## src/rtl/sys_array_seq_pkg.sv

```systemverilog
// Shared types and width helpers for the run sequencer.
package sys_array_seq_pkg;

  typedef enum logic [2:0] {
    IDLE,
    LOAD,
    START,
    WAIT,
    SCAN,
    DONE,
    ERR
  } state_t;

  // Bits needed for a counter running 0..n-1, never less than one bit.
  function automatic int cnt_w(input int n);
    return (n <= 2) ? 1 : $clog2(n);
  endfunction

  localparam int DWELL_DEF   = 25_000_000;
  localparam int TIMEOUT_DEF = 1_000_000;
  localparam int DWELL_W     = cnt_w(DWELL_DEF);
  localparam int WDOG_W      = cnt_w(TIMEOUT_DEF);

endpackage

```

## src/rtl/sys_array_seq_rise.sv

```systemverilog
// One-bit registered rising-edge detector.
module rise_detect (
  input  logic clk,
  input  logic reset,
  input  logic d,
  output logic rise
);

  logic prev;

  // Remember the previous sample of d.
  always_ff @(posedge clk) begin
    if (reset) prev <= 1'b0;
    else       prev <= d;
  end

  assign rise = d & ~prev;

endmodule

```

## src/rtl/sys_array_seq.sv

```systemverilog
// Run sequencer in front of sys_array_wrapper: load/start pulses, ready
// watchdog, then a timed row/col scan of every result element.
//
// state | meaning
// IDLE  | waiting for a start rise
// LOAD  | load_params pulse
// START | start_comp pulse, clear armed/watchdog
// WAIT  | wait for ready (after seeing it low) under watchdog
// SCAN  | step row/col, DWELL cycles per element
// DONE  | row/col follow sel_row/sel_col
// ERR   | watchdog expired, row/col hold
module sys_array_seq
  import sys_array_seq_pkg::*;
#(
  parameter int ROWS    = 4,
  parameter int COLS    = 4,
  parameter int ROW_W   = 4,
  parameter int COL_W   = 4,
  parameter int DWELL   = DWELL_DEF,
  parameter int TIMEOUT = TIMEOUT_DEF
) (
  input  logic             clk,
  input  logic             reset,
  input  logic             start,
  input  logic             abort,
  input  logic             ready,
  input  logic [ROW_W-1:0] sel_row,
  input  logic [COL_W-1:0] sel_col,
  output logic             load_params,
  output logic             start_comp,
  output logic [ROW_W-1:0] row,
  output logic [COL_W-1:0] col,
  output logic             busy,
  output logic             done,
  output logic             err
);

  localparam int DW_W = cnt_w(DWELL);
  localparam int WD_W = cnt_w(TIMEOUT);

  logic             start_rise;
  state_t           state_q, state_d;
  logic [ROW_W-1:0] row_d;
  logic [COL_W-1:0] col_d;
  logic [DW_W-1:0]  dwell_q, dwell_d;
  logic [WD_W-1:0]  wdog_q, wdog_d;
  logic             armed_q, armed_d;

  rise_detect u_start_rise (
    .clk   (clk),
    .reset (reset),
    .d     (start),
    .rise  (start_rise)
  );

  // Next-state and counter logic; abort overrides every transition.
  always_comb begin
    state_d = state_q;
    row_d   = row;
    col_d   = col;
    dwell_d = dwell_q;
    wdog_d  = wdog_q;
    armed_d = armed_q;
    if (abort) begin
      state_d = IDLE;
      row_d   = '0;
      col_d   = '0;
      dwell_d = '0;
      wdog_d  = '0;
      armed_d = 1'b0;
    end else begin
      case (state_q)
        IDLE:  if (start_rise) state_d = LOAD;
        LOAD:  state_d = START;
        START: begin
          armed_d = 1'b0;
          wdog_d  = '0;
          state_d = WAIT;
        end
        WAIT: begin
          // A ready left high from an earlier run only counts once it has
          // been seen low in this run.
          if (armed_q && ready) begin
            state_d = SCAN;
            row_d   = '0;
            col_d   = '0;
            dwell_d = '0;
          end else if (wdog_q == WD_W'(TIMEOUT - 1)) begin
            state_d = ERR;
          end else begin
            wdog_d = wdog_q + WD_W'(1);
            if (!ready) armed_d = 1'b1;
          end
        end
        SCAN: begin
          if (dwell_q == DW_W'(DWELL - 1)) begin
            dwell_d = '0;
            if (col == COL_W'(COLS - 1)) begin
              if (row == ROW_W'(ROWS - 1)) begin
                state_d = DONE;
              end else begin
                col_d = '0;
                row_d = row + ROW_W'(1);
              end
            end else begin
              col_d = col + COL_W'(1);
            end
          end else begin
            dwell_d = dwell_q + DW_W'(1);
          end
        end
        DONE: begin
          row_d = sel_row;
          col_d = sel_col;
          if (start_rise) state_d = LOAD;
        end
        ERR:     if (start_rise) state_d = LOAD;
        default: state_d = IDLE;
      endcase
    end
  end

  // State, counters and registered outputs decoded from the next state.
  always_ff @(posedge clk) begin
    if (reset) begin
      state_q     <= IDLE;
      row         <= '0;
      col         <= '0;
      dwell_q     <= '0;
      wdog_q      <= '0;
      armed_q     <= 1'b0;
      load_params <= 1'b0;
      start_comp  <= 1'b0;
      busy        <= 1'b0;
      done        <= 1'b0;
      err         <= 1'b0;
    end else begin
      state_q     <= state_d;
      row         <= row_d;
      col         <= col_d;
      dwell_q     <= dwell_d;
      wdog_q      <= wdog_d;
      armed_q     <= armed_d;
      load_params <= (state_d == LOAD);
      start_comp  <= (state_d == START);
      busy        <= (state_d == LOAD) || (state_d == START) ||
                     (state_d == WAIT) || (state_d == SCAN);
      done        <= (state_d == DONE);
      err         <= (state_d == ERR);
    end
  end

endmodule

```

## config.mk

```make
export PLATFORM = asap7
export DESIGN_NAME = sys_array_seq
export DESIGN_NICKNAME = d
export VERILOG_FILES = /design/src/rtl/sys_array_seq_pkg.sv /design/src/rtl/sys_array_seq_rise.sv /design/src/rtl/sys_array_seq.sv
export SDC_FILE = /design/constraint.sdc
export NUM_CORES = 1
export LEC_CHECK = 0
export BUFFER_PORTS_ARGS = -buffer_cell BUFx2_ASAP7_75t_R
export CAP_MARGIN = 20
export CORE_ASPECT_RATIO = 0.6
export CORE_MARGIN = 2.5
export CORE_UTILIZATION = 30
export CORNER = BC
export CTS_CLUSTER_DIAMETER = 30
export DETAILED_ROUTE_END_ITERATION = 6
export GPL_ROUTABILITY_DRIVEN = 0
export SETUP_SLACK_MARGIN = 20.0
export SLEW_MARGIN = 20
export SYNTH_ARGS = -nofsm -noshare
export SYNTH_HDL_FRONTEND = slang
export SYNTH_SLANG_ARGS = --single-unit
```

## constraint.sdc

```tcl
# times in ps, capacitances in fF
create_clock -name clk -period 800 [get_ports clk]
set_input_delay 160 -clock clk [delete_from_list [all_inputs] [get_ports clk]]
set_output_delay 160 -clock clk [all_outputs]
set_load 0.5 [all_outputs]
```

==> flow_summary.toml, run 1 <==
[logic_synthesis]
ys_types = 35
synth_xor_area_share_pct = 5.23
synth_fp_nets = 408
synth_flop_cell = "DFFHQNx1"
syn_inst = 395
ys_warn_count = 1
synth_area_leaders = "DFFHQNx1 37%, OR3x1 5.1%, AND3x1 5.0%, AND2x2 4.3%, INVx1 4.2%"
yosysSeqAreaShare_pct = 37.2
synth_top_area_share_pct = 37.2
async_flop_share_pct = 0
synthAdderAreaFrac_pct = 0
synth-seq-cells = 63
synth.cell_area_um2 = 49.4
synth-simple-area-share_pct = 33.0
synth_compound_area_share_pct = 17.5
synth_comb_area_leader = "simple AND/OR/NAND/NOR gates"
syn_avg_cell_area_um2 = 0.125
yosys.area.top_type = "DFFHQNx1"

[clock_network]
post-cts-setup-buffer-count = 0
insertion_delay_ps = 46
cts_sinks = 63
clk_path_buf_depth = 2
clock-root-buffer = "BUFx4"
clk_pin_slew_ps = 15
postCtsHoldBufs = 0
cts-resized-gates = 0
cts_tree = "built"
clock_tree.htree_level_count = 3
numCtsBuffers = 9

[setup_path]
critPathRequiredTime_ps = 837
startpoint = "ready"
cp-end-kind = "register"
timing.rr.end = "dwell_q[23]"
path_max_fanout = 21
r2r_cells = 7
reg2reg_slack_ps = 497
cp-endpoint = "wdog_q[14]"
crit_arrival_ps = 373
worstSetupPathType = "primary input to register"
startpoint_type = "primary input"
r2r-start = "state_q[2]"

[sta]
fmax_mhz = 2970
fin_crit_ps = 336
fin_tns_setup_ps = 0
rsz0062_at_grt = "false"
skew_ps = 2.89
fin_crit_sh_pct = 42.0
finalSetupViolations = 0
slew_headroom_pct = 50.6
worst_slew_pin_slew_ps = 158
hold_viol = 0
timing.hold.ws_ps = 45.6
drv_slew = 0

[finish]
multi_input_area_um2 = 27.5
final_cell_area_um2 = 53.4
antenna_cells = 0
seqCellArea_um2 = 18.4
layout.nets = 426
drive_gt1_share_pct = 29.8
fillers = 753
finalNonFillerCells = 488
syn_to_final_growth_pct = 8.18

[drt]
wire_per_inst_um = 2.01
drcViolationCount = 0
drtPass1Iterations = 4
wl_m2_um = 491
m4_length_um = 113
vias = 3474
detail_route.wirelength_um = 981
vias_per_cell = 7.12
dr_wl_m3_um = 356
drt_iter0_drc = 122
ant_nets = 0

[die]
dieHeight_um = 14.9
rows = 36
io_pins = 26
start_util_pct = 30.8
die_width_um = 21.6
coreArea_um2 = 160
die-area_um2 = 322

[placement]
io_buffers = 25
dp_cells = 474
post_dp_cell_area_um2 = 51.9
hpwl_um = 729

[power_and_ir_drop]
peakVddDrop_mv = 0.960
power_density_nw_per_um2 = 3970
power.total_uw = 212
p_leak_nw = 33.3

[worst_hold_path]
hold_depth = 2
min_path_type = "register to register"

[grt]
grt_pass1_wl_mm = 1.54
grt_max_degree = 31
overflow = 0
grt_pass1_vias = 3075
grt_usage_pct = 3.70

[flow_run]
max-cap-violations = 0

[status]
outcome = "finished, final reports clean"
cells in the mapped netlist (all sizes together), types with 3 or more instances:
master,count
AND2,25
AND3,30
AND4,8
AO21,13
AO221,9
AO32,3
AOI21,9
BUF,18
DFFHQN,63
INV,47
NAND2,23
NOR2,18
OA21,17
OA211,11
OAI21,10
OR2,11
OR3,30
OR4,18
OR5,10
XNOR2,8
XOR2,8
cells in the final DEF (no fill, tap or decap):
master / Yosys / routed
AND3x1: 28 / 28
AOI21x1: 9 / 9
AOI211x1: 1 / 1
OR2x2: 11 / 11
AO32x1: 3 / 3
NAND2x2: 1 / 1
OR3x2: 1 / 1
AND4x1: 8 / 8
OA21x2: 17 / 17
AO221x1: 9 / 9
BUFx2: 15 / 27
BUFx4: 0 / 9
DFFHQNx1: 63 / 63
OAI21x1: 10 / 10
OR3x1: 29 / 29
NOR3x1: 1 / 1
AO21x1: 13 / 13
AND3x2: 2 / 2
BUFx4f: 0 / 2
AND2x2: 24 / 24
OR5x1: 10 / 10
OA211x2: 11 / 11
BUFx12: 0 / 1
OR4x2: 1 / 1
AO33x2: 1 / 1
AND2x4: 1 / 1
XOR2x2: 8 / 8
XNOR2x2: 7 / 7
NOR2x1: 18 / 18
XNOR2x1: 1 / 1
NAND2x1: 22 / 22
OR4x1: 17 / 17
NAND3x1: 1 / 1
OAI22x1: 1 / 1
INVx1: 47 / 47
AO22x1: 1 / 1
logic make-up (layout without fill, tap and decap cells):
kind of cell | Yosys count | in the layout
flops | 63 | 63
buf+inv | 65 | 86
xor+xnor | 16 | 16
compound gates | 76 | 76
simple gates | 175 | 175
layout make-up:
| class | instances | area share (%) |
|---|---|---|
| timing repair buffer | 25 | 3.41 |
| multi-input combinational | 267 | 51.5 |
| tap | 72 | 3.93 |
| sequential | 63 | 34.4 |
| inverter | 47 | 3.85 |
| clock buffer | 14 | 2.87 |
worst min-delay path by stage:
stage,start,endpoint
after floorplan,col[3],col[3]
after global routing,col[3],col[3]
after CTS,col[3],col[3]
after global placement,col[3],col[3]
after detailed placement,col[3],col[3]
final,col[3],col[3]
where the power goes:
| group | switching [mW] | total (mW) | internal [mW] | leakage, nW |
|---|---|---|---|---|
| registers | 0.000476 | 0.120 | 0.119 | 10.4 |
| logic | 0.00448 | 0.00757 | 0.00306 | 21.7 |
| clock network | 0.0406 | 0.0849 | 0.0443 | 1.17 |
| total | 0.0456 | 0.212 | 0.166 | 33.3 |
sequential cells by signal (all words and copies together), names as in the netlist:
name               count
state_q                3
start_comp             1
col                    4
wdog_q                20
armed_q                1
load_params            1
done                   1
busy                   1
dwell_q               25
row                    4
u_start_rise.prev      1
err                    1
worst max-delay path, stage by stage:
cell and delay (ps):
BUFx2 14, INVx1 9, OA211x2 25, INVx1 11, AO22x1 63, OR5x1 48
XOR2x2 27, AND2x2 14
per-stage QoR:
| step | setup WS (ps) | utilization, % |
|---|---|---|
| after global placement | 417 | 32.4 |
| after detailed placement | 413 | 32.4 |
| after CTS | 468 | 33.4 |
| final | 464 | 33.4 |
| after floorplan | 465 | - |
| after global routing | 459 | 33.4 |
layer usage:
metal,up-vias,GRT usage [%],share of wire [%]
M7,-,0,0
M6,0,0,0
M5,2,0.999,1.9
M4,15,2.32,12
M3,161,5.16,36
M2,1880,9.94,50
M1,1416,-,-
No activity file was read; power rests on OpenSTA's default activity.
==> run 2, diff against run 1 <==
- clock period: 800 -> 310 ps (I/O delays scaled with it)
==> run 2 against run 1 <==
Net effect:
- design area increased by 3.9%
- core utilization increased by 1.3 points
- clock power increased to 4.6 times the previous value
- clock skew increased by 0.78 ps
- wire length increased by 3.2%
- setup slack got worse by 430 ps
- global-route usage increased by 0.13 points
- via count increased by 3.1%
- count of clock-buffer cells in the layout increased by 2
- critical path type is now register to register
==> flow_summary.toml, run 2 (synthesis gave the netlist of run 1 again) <==
[status]
outcome = "finished, final reports clean"

[finish]
largest_reg_flops = 25
final_common_cell = "DFFHQNx1"
regMostFlops = "dwell_q"
layout.nets = 433
top_regs = "dwell_q: 25 flops, wdog_q: 20 flops"
antenna_cells = 0
finalNonFillerCells = 497
syn_to_final_growth_pct = 12.4
fillers = 764
drive_gt1_share_pct = 31.3
final_cell_mix = "63 x DFFHQNx1, 47 x INVx1, 29 x OR3x1"

[sta]
timing.hold.ws_ps = 30.2
fin_crit_ps = 274
worst_slew_pin_slew_ps = 66.3
drv_slew = 0
slew_headroom_pct = 79.3
rsz0062_at_grt = "false"
skew_ps = 3.67
fmax_mhz = 3650
finalSetupViolations = 0
fin_crit_sh_pct = 88.3
hold_viol = 0
fin_tns_setup_ps = 0

[drt]
vias_per_cell = 7.21
detail_route.wirelength_mm = 1.01
drcViolationCount = 0
wire_per_inst_um = 2.04
ant_nets = 0
wl_m2_um = 501
drtPass1Iterations = 4
drt_iter0_drc = 141
vias = 3581
dr_wl_m3_um = 366
m4_length_um = 127

[power_and_ir_drop]
peakVddDrop_mv = 3.45
switching_share_pct = 18.8
combPwrFrac_pct = 2.9
seqPwrFrac_pct = 43.0
p_int_uw = 581
p_leak_nw = 35.8
power.switching_uw = 134
power_density_nw_per_um2 = 12900
pwr-share-clk_pct = 54.2

[worst_hold_path]
hold_depth = 2
holdPathEnd = "u_start_rise.prev"
min_path_type = "primary input to register"
hp-start = "start"

[clock_network]
clk_pin_slew_ps = 17
postCtsHoldBufs = 0
clock-root-buffer = "BUFx4"
numCtsBuffers = 9
clock_tree.htree_level_count = 3
cts_tree = "built"
clk_path_buf_depth = 2
post-cts-setup-buffer-count = 0
cts_sinks = 63
insertion_delay_ps = 47
cts-resized-gates = 0

[setup_path]
max_stage_delay_ps = 48
timing.rr.end = "row[0]"
startpoint = "dwell_q[1]"
worst_path_max_delay_cell = "DFFHQNx1"
startpoint_type = "register"
worstSetupPathType = "register to register"
r2r_cells = 7
r2r-start = "dwell_q[1]"
crit_arrival_ps = 318
reg2reg_slack_ps = 36
path_cells = "OR3x2 -> OR5x1 -> OR4x2 -> OR3x1 -> AO221x1 -> AO221x1 -> AND3x2"
cp_common_cell = "AO221x1"
path_max_fanout = 8
cp-end-kind = "register"
critPathRequiredTime_ps = 354

[die]
io_pins = 26
die-area_um2 = 322
die_width_um = 21.6
dieHeight_um = 14.9
start_util_pct = 30.8
rows = 36
coreArea_um2 = 160

[placement]
io_buffers = 25
hpwl_um = 767
dp_cells = 481

[flow_run]
max-cap-violations = 0

[grt]
grt_pass1_vias = 3173
grt_usage_pct = 3.83
overflow = 0
grt_max_degree = 30
grt_pass1_wl_mm = 1.61
run 2: changes by cell type in the layout (fill, tap and decap cells not counted):
cell    delta
BUFx3      +7
BUFx24     +3
BUFx12     +2
BUFx4f     -2
BUFx2      -1
run 2: stage by stage:
step                worst slack [ps]  total power [mW]  utilization, %  instance area [um^2]
floorplan                       47.9             0.333               -                  49.4
global placement                42.0             0.339            32.8                  52.5
detailed placement              38.0             0.340            32.8                  52.5
CTS                             38.5             0.719            34.7                  55.5
global route                    31.2             0.729            34.7                  55.5
finish                          36.3             0.716            34.7                  55.5
run 2: power groups by stage:
stage | Sequential [mW] | Combinational [mW] | Clock, mW
3_5_place_dp | 0.319 | 0.0208 | 0
2_1_floorplan | 0.319 | 0.0146 | 0
5_1_grt | 0.307 | 0.0217 | 0.400
4_1_cts | 0.308 | 0.0208 | 0.391
3_3_place_gp | 0.319 | 0.0206 | 0
6_report | 0.308 | 0.0205 | 0.388
run 2: per-layer routing:
metal	track usage [%]	share of wire, %
M5	1.02	1.6
M4	2.40	13
M2	10.3	50
M6	0	0
M3	5.36	36
M7	0	0
run 2: cell type report:
class / count / area (um^2) / area share [%]
repair buffers: 32 / 2.43 / 4.39
flip-flops and latches: 63 / 18.4 / 33.1
inverters: 47 / 2.06 / 3.71
well taps: 72 / 2.10 / 3.78
multi-input cells: 267 / 27.5 / 49.6
clock buffers: 16 / 3.00 / 5.41
run 2: how the worst max path moves through the flow:
stage                       endpoint  slack, ps  cells past startpoint
after floorplan               row[0]         48                      8
after global placement        row[3]         42                      7
after detailed placement  wdog_q[19]         38                      9
after CTS                     row[0]         39                      7
after global routing          row[0]         31                      7
final                         row[0]         36                      7
run 2: worst max-delay path, delay by kind of cell, from the launching register on:
family           cells  cell delay [ps]
AND/OR/NAND/NOR      5              152
AO/OA/AOI/OAI        2               68
flip-flops           1               48
==> run 3, diff against run 2 <==
- PLACE_DENSITY_LB_ADDON: unset -> 0.15
- SYNTH_HIERARCHICAL: unset -> 1
- SYNTH_MINIMUM_KEEP_SIZE: unset -> 0
- clock period: 310 -> 267 ps (I/O delays scaled with it)
==> run 3 against run 2 <==
Net effect:
- critical endpoint is now wdog_q[8]
- core utilization grew 1.2 points
- register-to-register slack got worse by 9 ps
- count of clock-buffer cells in the layout fell by 1
- fmax rose by 14%
- clock skew is 0.21 ps higher
- sequential power rose by 16%
==> flow_summary.toml, run 3 <==
[status]
outcome = "finished, final reports clean"

[setup_path]
path_max_fanout = 7
worst_path_max_delay_cell = "DFFHQNx1"
max_stage_delay_ps = 42
path_buf_inv = 1
cp_common_cell = "OR5x1"
worstSetupPathType = "register to register"
crit_arrival_ps = 279
critPathRequiredTime_ps = 306
path_cells = "OR5x1 -> OR2x2 -> OR5x1 -> OAI21x1 -> BUFx3 -> OR3x1 -> AND3x1"
startpoint_type = "register"
cp-end-kind = "register"
critPathTopFamily = "simple AND/OR/NAND/NOR gates"

[die]
start_util_pct = 31.5
die-area_um2 = 333
dieHeight_um = 15.2
io_pins = 26
die_width_um = 21.9
coreArea_um2 = 164
rows = 36

[sta]
skew_ps = 3.87
finalSetupViolations = 0
hold_viol = 0
drv_slew = 0
fmax_mhz = 4170
fin_crit_sh_pct = 89.9
fin_crit_ps = 240
fin_tns_setup_ps = 0
worst_slew_pin_slew_ps = 61.8
slew_headroom_pct = 80.7
rsz0062_at_grt = "false"
timing.hold.ws_ps = 21.4

[drt]
drcViolationCount = 0
ant_nets = 0
vias_per_cell = 7.35
drtPass1Iterations = 4
wire_per_inst_um = 2.19
drt_iter0_drc = 123
vias = 3904
detail_route.wirelength_mm = 1.16

[power_and_ir_drop]
peakVddDrop_mv = 2.73
p_leak_nw = 39.5
power_density_nw_per_um2 = 13200

[logic_synthesis]
synth_commonest_cells = "63 x DFFHQNx1, 55 x INVx1, 32 x AND3x1"
ys_types = 39
syn_inst = 413
synth_fp_nets = 426
synth.cell_area_um2 = 51.6
yosysMostFrequentCell = "DFFHQNx1"
ys_warn_count = 33
syn_avg_cell_area_um2 = 0.125
synth_top_area_share_pct = 35.6
synth_area_leaders = "DFFHQNx1 36%, AND3x1 5.4%, OA211x2 5.0%, INVx1 4.7%, NAND2x1 3.9%"
synth-seq-cells = 63
async_flop_share_pct = 0
yosys.area.top_type = "DFFHQNx1"
synth_flop_cell = "DFFHQNx1"
yosysSeqAreaShare_pct = 35.6

[finish]
final_cell_mix = "63 x DFFHQNx1, 55 x INVx1, 32 x AND3x1"
fillers = 802
multi_input_area_um2 = 29.3
syn_to_final_growth_pct = 13.8
largest_reg_flops = 25
regMostFlops = "dwell_q"
antenna_cells = 0
final_common_cell = "DFFHQNx1"
seqCellArea_um2 = 18.4
top_regs = "dwell_q: 25 flops, wdog_q: 20 flops"
drive_gt1_share_pct = 35.3
layout.nets = 467

[grt]
grt_pass1_wl_mm = 1.79
grt_usage_pct = 4.21
overflow = 0
grt_max_degree = 21
grt_pass1_vias = 3423

[clock_network]
clock-root-buffer = "BUFx4"
clk_path_buf_depth = 2
clock_tree.htree_level_count = 3
cts_sinks = 63
insertion_delay_ps = 48
clk_pin_slew_ps = 16
cts_tree = "built"
numCtsBuffers = 9

[worst_hold_path]
min_path_type = "primary input to register"

[flow_run]
max-cap-violations = 0

[placement]
hpwl_um = 862
io_buffers = 25
## run 3: cell count changes after synthesis, sizes merged, moves of 5 or more
cell	delta
AND2	-10
AOI21	-5
INV	+9
NOR2	+6
OA211	+11
OR3	-6
## run 3: layout make-up
cell class	count	share of cell area, %
multi-input combinational	276	49.9
sequential	63	31.3
timing repair buffer	48	6.72
inverter	56	4.19
clock buffer	15	4.17
tap	72	3.57
clock inverter	1	0.174
## run 3: repair_timing
action / CTS / global route
resized for setup: 1 / 2
endpoints found under the setup margin: 9 / 12
pin swaps: 2 / 4
hold buffers: 0 / 0
setup buffers: 0 / 3
## run 3: worst paths after layout
path	startpoint	to	slack, ps	depth (start not counted)
hold reg to reg	wdog_q[11]	wdog_q[11]	40	1
setup reg to reg	wdog_q[4]	wdog_q[8]	27	7
setup / recovery	wdog_q[4]	wdog_q[8]	27	7
hold / removal	start	u_start_rise/prev	21	2
## run 3: where the power goes
part	internal [mW]	switching [mW]	leakage (nW)
sequential	0.356	0.000974	10.4
clock	0.246	0.144	2.27
combinational	0.0117	0.0176	26.8
## run 3: cell families (layout without fill, tap and decap cells)
| group | Yosys count | after routing | synth area share [%] |
|---|---|---|---|
| flip-flops | 63 | 63 | 35.6 |
| XOR/XNOR | 8 | 8 | 2.48 |
| AND/OR/NAND/NOR | 174 | 174 | 32.4 |
| adder cells (fa/ha/maj) | 1 | 1 | 0.254 |
| AO/OA/AOI/OAI | 93 | 93 | 21.6 |
| buffers and inverters | 74 | 120 | 7.68 |
## run 3: layer usage
metal	global-route usage, %	share of wire, %	routed length, um	vias to the layer above
M1	-	-	-	1560
M3	6.02	37	432	173
M2	12.2	54	629	2155
M7	0	0	0	-
M6	0	0	0	0
M5	1.07	2.2	26	0
M4	1.38	6.4	74	16
## run 3: stage by stage
stage / instance area, um^2 / total power, mW / setup slack [ps] / util (%) / instances
2_1_floorplan: 51.6 / 0.392 / 21.6 / - / 413
3_3_place_gp: 55.9 / 0.400 / 11.8 / 34.1 / 512
3_5_place_dp: 55.9 / 0.400 / 8.74 / 34.1 / 512
4_1_cts: 58.5 / 0.782 / 20.3 / 35.7 / 528
5_1_grt: 58.8 / 0.794 / 19.8 / 35.9 / 531
6_report: 58.8 / 0.777 / 27.0 / 35.9 / 531
## run 3: worst register-to-register path, stage by stage (launching register included)
cell and delay [ps]:
DFFHQNx1 42, OR5x1 42, OR2x2 25, OR5x1 41
OAI21x1 25, BUFx3 24, OR3x1 16, AND3x1 18
